$ cat src/rtl/mult_arbiter.sv
// mult_arbiter: round-robin arbiter that lets REQS requesters share one
// signed N x N array multiplier.
//
// Build option: define MULT_ARBITER_PIPE_EN to add a CALC2 state. CALC then
// only captures the multiplier output and CALC2 moves it to res_data/res_id.
// This adds one cycle of latency and shortens the multiplier-to-output path.
//
// Ports
//   clk        : single clock, rising edge
//   rst_n      : synchronous active-low reset
//   req_valid  : per-requester operand valid            [REQS]
//   req_ready  : per-requester accept, one-hot or zero  [REQS]
//   req_a      : operand A, requester k at [k*N +: N]   [REQS*N]
//   req_b      : operand B, requester k at [k*N +: N]   [REQS*N]
//   res_valid  : result available
//   res_ready  : result consumer accept
//   res_data   : full-width signed product A*B          [2N]
//   res_id     : index of the requester owning res_data [IDW]
//   busy       : high whenever the FSM is not in IDLE

// Signed array multiplier. It forms one sign-extended partial-product row
// per bit of b. The MSB row has negative weight in two's complement, so it
// is subtracted instead of added.
module mult_arbiter_smul #(
  parameter int N = 5
) (
  input  logic signed [N-1:0]   a,
  input  logic signed [N-1:0]   b,
  output logic signed [2*N-1:0] p
);

  logic signed [2*N-1:0] a_ext;
  logic signed [2*N-1:0] row [N];

  assign a_ext = {{N{a[N-1]}}, a};

  for (genvar i = 0; i < N; i++) begin : g_row
    assign row[i] = b[i] ? (a_ext <<< i) : '0;
  end

  always_comb begin
    p = '0;
    for (int i = 0; i < N - 1; i++) p = p + row[i];
    p = p - row[N-1];
  end

endmodule

module mult_arbiter #(
  parameter int N    = 5,
  parameter int REQS = 4,
  parameter int IDW  = $clog2(REQS)
) (
  input  logic                  clk,
  input  logic                  rst_n,
  input  logic [REQS-1:0]       req_valid,
  output logic [REQS-1:0]       req_ready,
  input  logic [REQS*N-1:0]     req_a,
  input  logic [REQS*N-1:0]     req_b,
  output logic                  res_valid,
  input  logic                  res_ready,
  output logic [2*N-1:0]        res_data,
  output logic [IDW-1:0]        res_id,
  output logic                  busy
);

`ifdef MULT_ARBITER_PIPE_EN
  typedef enum logic [1:0] {S_IDLE, S_CALC, S_CALC2, S_DONE} state_t;
`else
  typedef enum logic [1:0] {S_IDLE, S_CALC, S_DONE} state_t;
`endif

  state_t                state;
  logic [IDW-1:0]        rr_ptr;
  logic signed [N-1:0]   a_p0;
  logic signed [N-1:0]   b_p0;
  logic [IDW-1:0]        id_p0;
  logic signed [2*N-1:0] prod;
`ifdef MULT_ARBITER_PIPE_EN
  logic signed [2*N-1:0] prod_p1;
`endif

  // Arbitration results
  logic                  found;
  logic [REQS-1:0]       gnt;
  logic [IDW-1:0]        gnt_id;
  logic [IDW-1:0]        idx;
  logic signed [N-1:0]   a_sel;
  logic signed [N-1:0]   b_sel;
  logic [IDW-1:0]        rr_next;

  // Round-robin search starting at rr_ptr. A grant is only offered in IDLE
  // and never while reset is asserted. Because req_ready is gated by
  // req_valid, any grant is a handshake.
  always_comb begin
    found  = 1'b0;
    gnt    = '0;
    gnt_id = '0;
    idx    = '0;
    a_sel  = '0;
    b_sel  = '0;
    if (state == S_IDLE && rst_n) begin
      for (int k = 0; k < REQS; k++) begin
        idx = IDW'((int'(rr_ptr) + k) % REQS);
        if (!found && req_valid[idx]) begin
          found       = 1'b1;
          gnt[idx]    = 1'b1;
          gnt_id      = idx;
          a_sel       = req_a[int'(idx)*N +: N];
          b_sel       = req_b[int'(idx)*N +: N];
        end
      end
    end
  end

  assign req_ready = gnt;
  assign rr_next   = (gnt_id == IDW'(REQS - 1)) ? '0 : gnt_id + IDW'(1);

  mult_arbiter_smul #(.N(N)) u_mul (
    .a (a_p0),
    .b (b_p0),
    .p (prod)
  );

  always_ff @(posedge clk) begin
    if (!rst_n) begin
      state     <= S_IDLE;
      rr_ptr    <= '0;
      a_p0      <= '0;
      b_p0      <= '0;
      id_p0     <= '0;
      res_valid <= 1'b0;
      res_data  <= '0;
      res_id    <= '0;
      busy      <= 1'b0;
`ifdef MULT_ARBITER_PIPE_EN
      prod_p1   <= '0;
`endif
    end else begin
      case (state)
        // p0: capture the granted operands so later input changes cannot
        // disturb the operation
        S_IDLE: begin
          if (found) begin
            a_p0   <= a_sel;
            b_p0   <= b_sel;
            id_p0  <= gnt_id;
            rr_ptr <= rr_next;
            busy   <= 1'b1;
            state  <= S_CALC;
          end
        end
`ifdef MULT_ARBITER_PIPE_EN
        // p1: register the multiplier output
        S_CALC: begin
          prod_p1 <= prod;
          state   <= S_CALC2;
        end
        S_CALC2: begin
          res_data  <= prod_p1;
          res_id    <= id_p0;
          res_valid <= 1'b1;
          state     <= S_DONE;
        end
`else
        // p1: the multiplier output goes straight to the result registers
        S_CALC: begin
          res_data  <= prod;
          res_id    <= id_p0;
          res_valid <= 1'b1;
          state     <= S_DONE;
        end
`endif
        S_DONE: begin
          if (res_ready) begin
            res_valid <= 1'b0;
            busy      <= 1'b0;
            state     <= S_IDLE;
          end
        end
        default: state <= S_IDLE;
      endcase
    end
  end

endmodule

$ cat config.mk
export PLATFORM = asap7
export DESIGN_NAME = mult_arbiter
export DESIGN_NICKNAME = d
export VERILOG_FILES = /design/src/rtl/mult_arbiter.sv
export SDC_FILE = /design/constraint.sdc
export NUM_CORES = 1
export LEC_CHECK = 0
export ABC_CLOCK_PERIOD_IN_PS = 500
export BUFFER_PORTS_ARGS = -buffer_cell BUFx2_ASAP7_75t_R
export CORE_ASPECT_RATIO = 1.2
export CORE_MARGIN = 1.5
export CORE_UTILIZATION = 53
export CORNER = TC
export DETAILED_ROUTE_END_ITERATION = 16
export GPL_TIMING_DRIVEN = 0
export PLACE_DENSITY = 0.88
export SLEW_MARGIN = 20
export SYNTH_ARGS = -nofsm -noshare
export SYNTH_HDL_FRONTEND = slang
export SYNTH_HIERARCHICAL = 1
export SYNTH_MINIMUM_KEEP_SIZE = 0
export SYNTH_SLANG_ARGS = --single-unit
$ cat constraint.sdc
# times in ps, capacitances in fF
create_clock -name clk -period 500 [get_ports clk]
set_input_delay 100 -clock clk [delete_from_list [all_inputs] [get_ports clk]]
set_output_delay 100 -clock clk [all_outputs]
set_load 2 [all_outputs]
==> flow_metrics.env, run 1 <==
export IMPL_io_pins=65
export IMPL_ff2ff_setup_slack_ps=-46
export IMPL_crit_path_max_incr_delay_ps=59
export IMPL_syn_instance_count=502
export IMPL_regToRegStartpoint="b_p0[2]$_SDFFE_PN0P_"
export IMPL_first_global_vias=4521
export IMPL_slew_viol_final=0
export IMPL_cts_made_buffers=5
export IMPL_clkLatencyLatePin_ps=55
export IMPL_route_vias_total=4629
export IMPL_period_minus_slack_ps=546
export IMPL_synth_yosys_seq_area_share_pct=15.9
export IMPL_vdd_drop_max_mv=6.56
export IMPL_worst_setup_path_type="flip-flop to flip-flop"
export IMPL_wl_um=1210
export IMPL_routed_wire_length_per_instance_um=1.77
export IMPL_worst_ep_arrival_time_ps=597
export IMPL_ys_types=39
export IMPL_critical_path_startpoint_type="flip-flop"
export IMPL_ant_nets=0
export IMPL_post_dp_hpwl_um=938
export IMPL_crit_end="res_data[9]$_SDFFE_PN0P_"
export IMPL_slew_limit_headroom_pct=74.6
export IMPL_critical_path_reg2reg_endpoint="res_data[9]$_SDFFE_PN0P_"
export IMPL_setup_violations=4
export IMPL_cap_viol_max_count=0
export IMPL_critical_path_startpoint="b_p0[2]$_SDFFE_PN0P_"
export IMPL_synthToLayoutAreaGrowth_pct=20.7
export IMPL_end_kind="flip-flop"
export IMPL_timing_critical_path_cells="INVx2 -> BUFx3 -> AND2x2 -> OR2x2 -> FAx1 -> INVx1 -> FAx1 -> OR2x4 -> OR2x4 -> INVx2 -> FAx1 -> MAJx2 -> OAI22x1 -> AND2x2 -> AND3x1 -> OA211x2 -> NOR2x1 -> OA211x2"
export IMPL_r2r_worst_path_cells=18
export IMPL_max_freq_mhz=1830
export IMPL_die_area_um2=174
export IMPL_rsz0062_at_grt="yes"
export IMPL_crit_path_max_fanout=5
export IMPL_synth_avg_cell_area_um2=0.109
export IMPL_drt_iter0_drc=109
export IMPL_grt_pass1_wl_um=1990
export IMPL_cts_tree="built"
export IMPL_fin_total_pwr_mw=0.948
export IMPL_final_setup_worst_slack_ps=-46.2
export IMPL_required_ps=551
export IMPL_core_box_area_um2=99.7
export IMPL_finalClockSkew_ps=3.03
export IMPL_viasPerCell=6.82
export IMPL_nNetsFinal=662
export IMPL_path_category_of_the_worst_min_delay_check="flip-flop to flip-flop"
export IMPL_max_clock_path_buffers=2
export IMPL_cpMostUsedCell="FAx1_ASAP7_75t_R"
export IMPL_place_gp_congestion=0.545
export IMPL_mappedNetlistNets=566
export IMPL_violations="negative setup slack"
export IMPL_pwrdens_nw_per_um2=14300
export IMPL_synth_warnings=33
export IMPL_clock_root_buffer="BUFx4_ASAP7_75t_R"
export IMPL_outcome="finished, violations left"
export IMPL_timing_final_hold_violations=0
export IMPL_cts_hold_repair_buffers=0
export IMPL_post_route_period_util_pct=109
export IMPL_worst_path_max_delay_cell="FAx1_ASAP7_75t_R"
export IMPL_htree_levels=2
export IMPL_buffer_ports_inserted=62
export IMPL_chipWidth_um=12.3
export IMPL_synth_seq_cells=30
export IMPL_grtUsageTotal_pct=8.38
export IMPL_p_leak_nw=57.2
export IMPL_cts_clk_slew_worst_paths_ps=21
export IMPL_detailedRoute_firstPassIterationCount=4
export IMPL_cts_sinks=30
export IMPL_grt_start_max_net_pins=11
export IMPL_layout_drive_gt1_share_pct=54.1
export IMPL_synthFlopType="DFFHQNx1_ASAP7_75t_R"
export IMPL_std_cell_rows=40
export IMPL_post_route_drc_count=0
export IMPL_setup_total_negative_slack_ps=-122
export IMPL_die_height_um=14.1
export IMPL_num_antenna_cells=0
export IMPL_synth_cell_area_um2=54.9
export IMPL_max_slew_worst_pin_slew_ps=81.4
export IMPL_initial_utilization_pct=55.0
export IMPL_asyncSetResetFlopFracSynth_pct=0
export IMPL_total_congestion_overflow_after_global_routing=0
## worst min path at each step
stage                           start                     end  cells past startpoint
6_report        id_p0[1]$_SDFFE_PN0P_  res_id[1]$_SDFFE_PN0P_                      2
5_1_grt                     res_ready   state[1]$_SDFFE_PN0P_                      3
4_1_cts        res_valid$_SDFFE_PN0P_  res_valid$_SDFFE_PN0P_                      2
3_5_place_dp   res_valid$_SDFFE_PN0P_  res_valid$_SDFFE_PN0P_                      2
3_3_place_gp   res_valid$_SDFFE_PN0P_  res_valid$_SDFFE_PN0P_                      2
2_1_floorplan  res_valid$_SDFFE_PN0P_  res_valid$_SDFFE_PN0P_                      2
## layout by cell type, fill, tap and decap left out, types with 4 or more instances in the layout
cell,count
BUFx2_ASAP7_75t_R,86
AO21x1_ASAP7_75t_R,65
AND2x2_ASAP7_75t_R,64
INVx1_ASAP7_75t_R,58
OA21x2_ASAP7_75t_R,35
OA211x2_ASAP7_75t_R,35
BUFx3_ASAP7_75t_R,32
DFFHQNx1_ASAP7_75t_R,30
NAND2x1_ASAP7_75t_R,29
FAx1_ASAP7_75t_R,17
INVx2_ASAP7_75t_R,13
OAI22x1_ASAP7_75t_R,12
NOR2x1_ASAP7_75t_R,12
AND3x1_ASAP7_75t_R,11
AO221x1_ASAP7_75t_R,11
XNOR2x2_ASAP7_75t_R,9
BUFx6f_ASAP7_75t_R,7
AOI21x1_ASAP7_75t_R,6
AND2x4_ASAP7_75t_R,6
OR4x1_ASAP7_75t_R,5
OR3x1_ASAP7_75t_R,5
BUFx4_ASAP7_75t_R,5
XOR2x2_ASAP7_75t_R,5
AND4x1_ASAP7_75t_R,4
OA221x2_ASAP7_75t_R,4
## final cells by class
cell class                 count  area, µm²
sequential                    30       8.75
multi-input combinational    362       40.1
fill                         500       33.5
timing repair buffer          93       7.64
tap                           80       2.33
buffer                        34       2.83
inverter                      72       3.37
clock buffer                   8       1.27
## per-stage QoR
stage | cell area (µm²) | setup WS, ps | hold slack [ps] | util (%) | cells
5_1_grt | 66.3 | -67.2 | 75.4 | 66.4 | 679
4_1_cts | 65.1 | -68.3 | 73.7 | 65.2 | 670
6_report | 66.3 | -46.2 | 73.7 | 66.4 | 679
3_5_place_dp | 61.8 | -113 | 72.3 | 61.9 | 644
2_1_floorplan | 54.9 | -59.8 | 69.9 | - | 502
3_3_place_gp | 61.8 | -102 | 71.9 | 61.9 | 644
## repair_timing
action,CTS,global route
setup buffers,18,13
setup endpoints to repair,5,5
pin swaps,18,16
resized for setup,10,16
hold endpoints to repair,0,0
## synth_stat cells (all sizes together), types with 4 or more instances
cell	n	area, µm²
AND3	13	1.17
BUF	38	3.27
AO221	11	1.60
OA211	35	4.08
INV	72	3.22
AOI21	6	0.700
OA221	4	0.933
OR3	5	0.437
XNOR2	11	1.79
AND4	4	0.408
FA	17	3.47
DFFHQN	30	8.75
OR2	6	0.612
AO21	66	5.77
OA21	35	3.57
NOR2	12	1.05
XOR2	5	0.802
OAI22	12	1.75
OR4	5	0.510
AND2	70	6.18
NAND2	31	2.77
## registers in the layout (all words and copies together), names as in the netlist
name	flops
id_p0	2
state	2
b_p0	5
busy	1
res_id	2
res_data	10
rr_ptr	2
res_valid	1
a_p0	5
## routing by layer
| metal | up-vias | global-route usage, % | routed length (µm) |
|---|---|---|---|
| M4 | 36 | 2.92 | 124 |
| M7 | - | 0 | 0 |
| M2 | 2467 | 15.5 | 385 |
| M1 | 1854 | - | - |
| M3 | 272 | 19.7 | 655 |
| M5 | 0 | 2.13 | 38 |
| M6 | 0 | 0 | 0 |
## kinds of logic (layout without fill, tap and decap cells)
family                   count (synthesis)  in the layout  synth area share (%)
AO/OA/AOI/OAI                          176            176                  35.5
XOR/XNOR                                16             16                  4.73
flip-flops                              30             30                  15.9
AND/OR/NAND/NOR                        150            150                  25.0
buffers and inverters                  110            207                  11.8
adder cells (fa/ha/maj)                 20             20                  7.04
## where the power goes
group | internal [mW] | switching [mW] | leakage (nW)
combinational | 0.423 | 0.343 | 48.7
sequential | 0.0978 | 0.00815 | 6.80
clock | 0.0498 | 0.0266 | 1.76
total | 0.571 | 0.378 | 57.2
## critical path, delay by kind of cell, from the launching register on
family,cells,cell delay (ps)
and+or+nand+nor,7,180
adders and majority gates,4,159
AOI/OAI and AO/OA,3,76
buffers and inverters,4,69
DFF,1,55
No activity file was read; power rests on OpenSTA's default activity.
==> run 2, diff against run 1 <==
--- a/config.mk
+++ b/config.mk
@@ -13,10 +13,8 @@
 export CORNER = TC
 export DETAILED_ROUTE_END_ITERATION = 16
 export GPL_TIMING_DRIVEN = 0
-export PLACE_DENSITY = 0.88
+export PLACE_DENSITY = 0.89
 export SLEW_MARGIN = 20
 export SYNTH_ARGS = -nofsm -noshare
 export SYNTH_HDL_FRONTEND = slang
-export SYNTH_HIERARCHICAL = 1
-export SYNTH_MINIMUM_KEEP_SIZE = 0
 export SYNTH_SLANG_ARGS = --single-unit
==> flow_metrics.env, run 2 <==
export IMPL_outcome="finished, violations left"
export IMPL_violations="negative setup slack"
export IMPL_synth_top_area_share_pct=17.2
export IMPL_net_switching_share_of_the_total_power_pct=39.8
export IMPL_grtUsageTotal_pct=8.25
export IMPL_wl_m3_um=620
export IMPL_timing_critical_path_cells="NOR2x1 -> XNOR2x2 -> FAx1 -> INVx1 -> FAx1 -> OR3x1 -> INVx1 -> FAx1 -> MAJx2 -> MAJx2 -> MAJx2 -> MAJx2 -> NOR3x1 -> AO221x2"
export IMPL_post_route_drc_count=0
export IMPL_route_vias_total=4374
export IMPL_std_cell_rows=39
export IMPL_dp_cells=602
export IMPL_num_antenna_cells=0
export IMPL_ant_nets=0
export IMPL_ys_types=37
export IMPL_wl_um=1130
export IMPL_clock_root_buffer="BUFx2_ASAP7_75t_R"
export IMPL_synthFlopType="DFFHQNx1_ASAP7_75t_R"
export IMPL_layout_cells_most_common="BUFx2_ASAP7_75t_R"
export IMPL_mappedNetlistNets=526
export IMPL_chipWidth_um=11.9
export IMPL_regs_by_ff_count="res_data: 10 flops, a_p0: 5 flops, b_p0: 5 flops"
export IMPL_seq_area_um2=8.76
export IMPL_fin_cells=635
export IMPL_setup_total_negative_slack_ps=-46.2
export IMPL_final_design_area_no_fill_um2=61.0
export IMPL_cpMostUsedCell="MAJx2_ASAP7_75t_R"
export IMPL_die_area_um2=164
export IMPL_slew_limit_headroom_pct=65.6
export IMPL_post_dp_hpwl_um=901
export IMPL_routed_length_on_m2_um=376
export IMPL_die_height_um=13.7
export IMPL_syn_instance_count=462
export IMPL_critical_path_startpoint_type="flip-flop"
export IMPL_crit_path_max_fanout=5
export IMPL_multi_input_gate_area_in_the_final_layout_um2=36.9
export IMPL_first_global_vias=4276
export IMPL_power_sequential_fraction_pct=14.6
export IMPL_grt_pass1_wl_um=1860
export IMPL_layout_filler_cells=493
export IMPL_place_gp_congestion=0.556
export IMPL_cts_clk_slew_worst_paths_ps=30
export IMPL_crit_path_max_incr_delay_ps=76
export IMPL_required_ps=544
export IMPL_power_combinational_fraction_pct=80.0
export IMPL_synth_cell_area_um2=50.9
export IMPL_layout_cells_most_common_list="BUFx2_ASAP7_75t_R, AO21x1_ASAP7_75t_R, AND2x2_ASAP7_75t_R, INVx1_ASAP7_75t_R"
export IMPL_synth_avg_cell_area_um2=0.110
export IMPL_cts_sinks=30
export IMPL_vdd_drop_max_mv=4.65
export IMPL_layout_drive_gt1_share_pct=47.4
export IMPL_regMostFlops="res_data"
export IMPL_end_kind="flip-flop"
export IMPL_worst_path_max_delay_cell="DFFHQNx2_ASAP7_75t_R"
export IMPL_initial_utilization_pct=54.3
export IMPL_grt_start_max_net_pins=11
export IMPL_cp_top_family="adder cells"
export IMPL_worst_setup_path_type="flip-flop to flip-flop"
export IMPL_synth_area_leaders="DFFHQNx1_ASAP7_75t_R, AO21x1_ASAP7_75t_R, AND2x2_ASAP7_75t_R"
export IMPL_synth_yosys_seq_area_share_pct=17.2
export IMPL_detailedRoute_firstPassIterationCount=4
export IMPL_cts_made_buffers=5
export IMPL_setup_violations=3
export IMPL_buffer_ports_inserted=62
export IMPL_critPathBufInv=2
export IMPL_io_pins=65
export IMPL_leading_cell_type_by_number_of_instances_after_synthesis="AO21x1_ASAP7_75t_R"
export IMPL_drt_iter0_drc=151
export IMPL_dr_wl_m4_um=106
export IMPL_period_minus_slack_ps=535
export IMPL_cts_hold_repair_buffers=0
export IMPL_switching_power_mw=0.295
export IMPL_cap_viol_max_count=0
export IMPL_max_slew_worst_pin_slew_ps=110
export IMPL_post_route_period_util_pct=107
export IMPL_cellInternalPower_mw=0.446
export IMPL_synth_warnings=1
export IMPL_viasPerCell=6.89
export IMPL_finalClockSkew_ps=3.85
export IMPL_htree_levels=2
export IMPL_timing_final_hold_violations=0
export IMPL_slew_viol_final=0
export IMPL_flip_flop_count_of_the_largest_register_after_layout=10
export IMPL_p_leak_nw=51.3
export IMPL_routed_wire_length_per_instance_um=1.78
export IMPL_max_freq_mhz=1870
export IMPL_synth_seq_cells=30
export IMPL_total_congestion_overflow_after_global_routing=0
export IMPL_rsz0062_at_grt="yes"
export IMPL_ff2ff_setup_slack_ps=-35
export IMPL_synthToLayoutAreaGrowth_pct=19.7
export IMPL_dpl_instance_area_um2=57.8
export IMPL_final_setup_worst_slack_ps=-34.9
export IMPL_pwrdens_nw_per_um2=12200
export IMPL_asyncSetResetFlopFracSynth_pct=0
export IMPL_synth_cells_most_frequent="AO21x1_ASAP7_75t_R, AND2x2_ASAP7_75t_R, INVx1_ASAP7_75t_R"
export IMPL_path_category_of_the_worst_min_delay_check="flip-flop to flip-flop"
export IMPL_nNetsFinal=621
export IMPL_cts_tree="built"
export IMPL_clkLatencyLatePin_ps=52
export IMPL_synth_largest_area_cell="DFFHQNx1_ASAP7_75t_R"
export IMPL_power_frac_clock_pct=5.4
export IMPL_worst_ep_arrival_time_ps=579
export IMPL_max_clock_path_buffers=2
export IMPL_core_box_area_um2=93.8
-- run 2: changes by cell type after synthesis, sizes merged, moves of 6 or more --
cell,delta
OA21,-24
OR2,+8
NAND2,-12
OAI22,-12
BUF,-6
NOR2,+9
OR3,+16
AO22,+9
AND2,-12
INV,-15
OA211,-12
OAI21,+7
-- run 2: stage by stage --
stage	util, %	hold slack, ps	power (mW)	setup slack, ps
after global routing	65.0	55.1	0.765	-50.7
final	65.0	53.7	0.741	-34.9
after CTS	64.0	53.9	0.698	-26.9
after floorplan	-	52.3	0.566	-25.1
after detailed placement	61.6	54.5	0.620	-50.3
after global placement	61.6	53.5	0.611	-41.0
-- run 2: path summary, 6_finish.rpt --
kind | to | startpoint | cells past startpoint
hold / removal | id_p0[0]$_SDFFE_PN0P_ | id_p0[0]$_SDFFE_PN0P_ | 1
setup reg to reg | res_data[9]$_SDFFE_PN0P_ | a_p0[0]$_SDFFE_PN0P_ | 14
hold reg to reg | id_p0[0]$_SDFFE_PN0P_ | id_p0[0]$_SDFFE_PN0P_ | 1
setup / recovery | res_data[9]$_SDFFE_PN0P_ | a_p0[0]$_SDFFE_PN0P_ | 14
-- run 2: power by group through the flow --
stage	Clock, mW	Combinational (mW)	Sequential [mW]
2_1_floorplan	0	0.455	0.111
3_3_place_gp	0	0.500	0.112
3_5_place_dp	0	0.508	0.112
4_1_cts	0.0395	0.550	0.108
5_1_grt	0.0418	0.614	0.109
6_report	0.0400	0.593	0.108
-- run 2: repair_timing --
item                       CTS  global route
setup endpoints to repair    3             3
setup buffers               17             9
gates resized for setup      6             4
pin swaps                   15            15
-- run 2: cell type report --
type | count | share of cell area, %
plain buffers | 32 | 4.93
clock buffers | 6 | 0.789
clock inverters | 1 | 0.120
inverters | 57 | 4.23
multi-input cells | 343 | 60.5
flip-flops and latches | 30 | 14.4
well taps | 78 | 3.73
repair buffers | 88 | 11.3
-- run 2: cell families (layout without fill, tap and decap cells) --
| family | after synthesis | in the layout | synth area share [%] |
|---|---|---|---|
| AND/OR/NAND/NOR | 155 | 155 | 27.6 |
| flip-flops | 30 | 30 | 17.2 |
| AO/OA/AOI/OAI | 147 | 147 | 30.7 |
| buffers and inverters | 89 | 184 | 10.5 |
| XOR/XNOR | 17 | 17 | 5.41 |
| adder cells (fa/ha/maj) | 24 | 24 | 8.61 |
-- run 2: routing by layer --
| metal | GRT usage (%) | part of all wire (%) | vias up |
|---|---|---|---|
| M5 | 1.46 | 2.5 | 0 |
| M4 | 2.63 | 9.4 | 42 |
| M2 | 16.5 | 33 | 2347 |
| M6 | 0 | 0 | 0 |
| M1 | - | - | 1720 |
| M7 | 0 | 0 | - |
| M3 | 18.9 | 55 | 265 |
-- run 2: worst register-to-register path, delay by kind of cell, from the launching register on --
kind	cells	stage delay, ps
and+or+nand+nor	3	77
adders and majority gates	7	262
AOI/OAI and AO/OA	1	34
xor gates and xnor gates	1	41
DFF	1	76
buffers and inverters	2	38
==> run 3, diff against run 2 <==
--- a/config.mk
+++ b/config.mk
@@ -6,14 +6,15 @@
 export NUM_CORES = 1
 export LEC_CHECK = 0
 export ABC_CLOCK_PERIOD_IN_PS = 500
-export BUFFER_PORTS_ARGS = -buffer_cell BUFx2_ASAP7_75t_R
 export CORE_ASPECT_RATIO = 1.2
 export CORE_MARGIN = 1.5
-export CORE_UTILIZATION = 53
+export CORE_UTILIZATION = 58
 export CORNER = TC
+export CTS_CLUSTER_SIZE = 30
 export DETAILED_ROUTE_END_ITERATION = 16
+export DONT_BUFFER_PORTS = 1
 export GPL_TIMING_DRIVEN = 0
-export PLACE_DENSITY = 0.89
+export PLACE_DENSITY = 0.88
 export SLEW_MARGIN = 20
 export SYNTH_ARGS = -nofsm -noshare
 export SYNTH_HDL_FRONTEND = slang
==> flow_metrics.env, run 3 (synthesized netlist as in run 2, its figures left out) <==
export IMPL_max_freq_mhz=1850
export IMPL_htree_levels=2
export IMPL_dp_cells=536
export IMPL_crit_end="res_data[9]$_SDFFE_PN0P_"
export IMPL_place_gp_congestion=0.556
export IMPL_vdd_drop_max_mv=4.76
export IMPL_critical_path_reg2reg_endpoint="res_data[9]$_SDFFE_PN0P_"
export IMPL_cts_hold_repair_buffers=0
export IMPL_layout_cells_most_common="AO21x1_ASAP7_75t_R"
export IMPL_rsz0062_at_grt="yes"
export IMPL_required_ps=552
export IMPL_post_route_period_util_pct=108
export IMPL_p_leak_nw=47.0
export IMPL_max_slew_worst_pin_slew_ps=107
export IMPL_initial_utilization_pct=59.8
export IMPL_timing_final_hold_violations=0
export IMPL_pwrdens_nw_per_um2=13100
export IMPL_critical_path_startpoint="a_p0[1]$_SDFFE_PN0P_"
export IMPL_wl_um=1070
export IMPL_cts_tree="built"
export IMPL_regMostFlops="res_data"
export IMPL_slew_limit_headroom_pct=66.7
export IMPL_nNetsFinal=555
export IMPL_clkLatencyLatePin_ps=52
export IMPL_grt_start_max_net_pins=11
export IMPL_setup_violations=2
export IMPL_cts_clk_slew_worst_paths_ps=32
export IMPL_cts_made_buffers=5
export IMPL_total_congestion_overflow_after_global_routing=0
export IMPL_r2r_worst_path_cells=15
export IMPL_regToRegStartpoint="a_p0[1]$_SDFFE_PN0P_"
export IMPL_route_vias_total=4063
export IMPL_max_clock_path_buffers=2
export IMPL_outcome="finished, violations left"
export IMPL_worst_path_max_delay_cell="FAx1_ASAP7_75t_R"
export IMPL_post_dp_hpwl_um=865
export IMPL_timing_critical_path_cells="BUFx6f -> NOR2x1 -> XNOR2x2 -> FAx1 -> INVx1 -> FAx1 -> OR3x1 -> INVx1 -> FAx1 -> MAJx2 -> MAJx2 -> MAJx2 -> MAJx2 -> AND5x1 -> AO221x2"
export IMPL_grtUsageTotal_pct=8.08
export IMPL_violations="negative setup slack"
export IMPL_grt_pass1_wl_um=1700
export IMPL_post_route_drc_count=0
export IMPL_crit_path_max_incr_delay_ps=63
export IMPL_end_kind="flip-flop"
export IMPL_cpMostUsedCell="MAJx2_ASAP7_75t_R"
export IMPL_layout_cells_most_common_list="AO21x1_ASAP7_75t_R, AND2x2_ASAP7_75t_R, INVx1_ASAP7_75t_R, DFFHQNx1_ASAP7_75t_R, BUFx3_ASAP7_75t_R"
export IMPL_critical_path_startpoint_type="flip-flop"
export IMPL_path_category_of_the_worst_min_delay_check="flip-flop to flip-flop"
export IMPL_ant_nets=0
export IMPL_layout_drive_gt1_share_pct=40.2
export IMPL_crit_path_max_fanout=7
export IMPL_worst_setup_path_type="flip-flop to flip-flop"
export IMPL_flip_flop_count_of_the_largest_register_after_layout=10
export IMPL_ff2ff_setup_slack_ps=-40
export IMPL_fraction_of_the_core_area_covered_by_cells_at_the_end_of_the_flow_pct=66.3
export IMPL_chipWidth_um=11.6
export IMPL_num_antenna_cells=0
export IMPL_regs_by_ff_count="res_data: 10 flops, a_p0: 5 flops, b_p0: 5 flops"
export IMPL_drt_iter0_drc=101
export IMPL_routed_wire_length_per_instance_um=1.90
export IMPL_buffer_ports_inserted=0
export IMPL_std_cell_rows=37
export IMPL_period_minus_slack_ps=540
export IMPL_slew_viol_final=0
export IMPL_final_setup_worst_slack_ps=-39.5
export IMPL_synthToLayoutAreaGrowth_pct=11.0
export IMPL_layout_filler_cells=429
export IMPL_die_height_um=13.3
export IMPL_cts_sinks=30
export IMPL_viasPerCell=7.18
export IMPL_io_pins=65
export IMPL_detailedRoute_firstPassIterationCount=4
export IMPL_cap_viol_max_count=0
export IMPL_finalClockSkew_ps=4.47
export IMPL_clock_root_buffer="BUFx2_ASAP7_75t_R"
export IMPL_first_global_vias=3843
export IMPL_worst_ep_arrival_time_ps=591
export IMPL_die_area_um2=153
export IMPL_fin_cells=566
export IMPL_core_box_area_um2=85.2
run 3: per-stage QoR:
step           setup TNS, ps  hold WS, ps  area [µm²]  total power [mW]  setup WS (ps)
6_report               -48.1         53.0        56.5             0.739          -39.5
5_1_grt                 -103         51.0        56.5             0.765          -57.0
4_1_cts                -31.9         53.6        55.1             0.696          -31.9
3_5_place_dp           -78.6         54.5        53.1             0.603          -57.9
3_3_place_gp           -46.6         53.5        53.1             0.595          -41.0
2_1_floorplan          -25.1         52.3        51.0             0.566          -25.1
run 3: worst min-delay path by stage:
stage | from | end | slack (ps) | depth (start not counted)
floorplan | id_p0[0]$_SDFFE_PN0P_ | id_p0[0]$_SDFFE_PN0P_ | 52 | 1
global placement | id_p0[0]$_SDFFE_PN0P_ | id_p0[0]$_SDFFE_PN0P_ | 53 | 1
detailed placement | id_p0[0]$_SDFFE_PN0P_ | id_p0[0]$_SDFFE_PN0P_ | 55 | 1
CTS | res_ready | state[1]$_SDFFE_PN0P_ | 54 | 2
global route | res_ready | state[1]$_SDFFE_PN0P_ | 51 | 2
finish | id_p0[0]$_SDFFE_PN0P_ | id_p0[0]$_SDFFE_PN0P_ | 53 | 1
run 3: metal layers:
layer  vias up  wire length [µm]  GRT usage [%]
M7           -                 0         0.0739
M6           0                 0              0
M5           0                46           2.21
M4          48               137           3.90
M3         281               568           18.2
M2        2147               322           14.6
M1        1587                 -              -
run 3: layout make-up:
| cell class | instances | area [µm²] | share of cell area (%) |
|---|---|---|---|
| inverter | 57 | 2.58 | 4.56 |
| tap | 74 | 2.16 | 3.82 |
| multi-input combinational | 343 | 36.9 | 65.3 |
| sequential | 30 | 8.76 | 15.5 |
| clock buffer | 8 | 1.12 | 1.99 |
| timing repair buffer | 22 | 1.92 | 3.40 |
| buffer | 32 | 3.08 | 5.44 |
run 3: power breakdown:
part,internal (mW),switching (mW),total [mW]
logic,0.310,0.252,0.562
clock network,0.0419,0.0269,0.0687
registers,0.100,0.00828,0.109
total,0.452,0.287,0.739
run 3: what timing repair did:
item	4_1_cts	5_1_grt
endpoints found under the hold margin	0	0
setup endpoints to repair	3	3
gates resized for setup	3	5
pin swaps	7	14
setup buffers	9	13
run 3: worst max-delay path: cells and delay by family (launching register included):
family | cells | cell delay, ps
xor gates and xnor gates | 1 | 40
adders and majority gates | 7 | 257
and+or+nand+nor | 3 | 84
AOI/OAI and AO/OA | 1 | 34
buffers and inverters | 3 | 64
DFF | 1 | 58
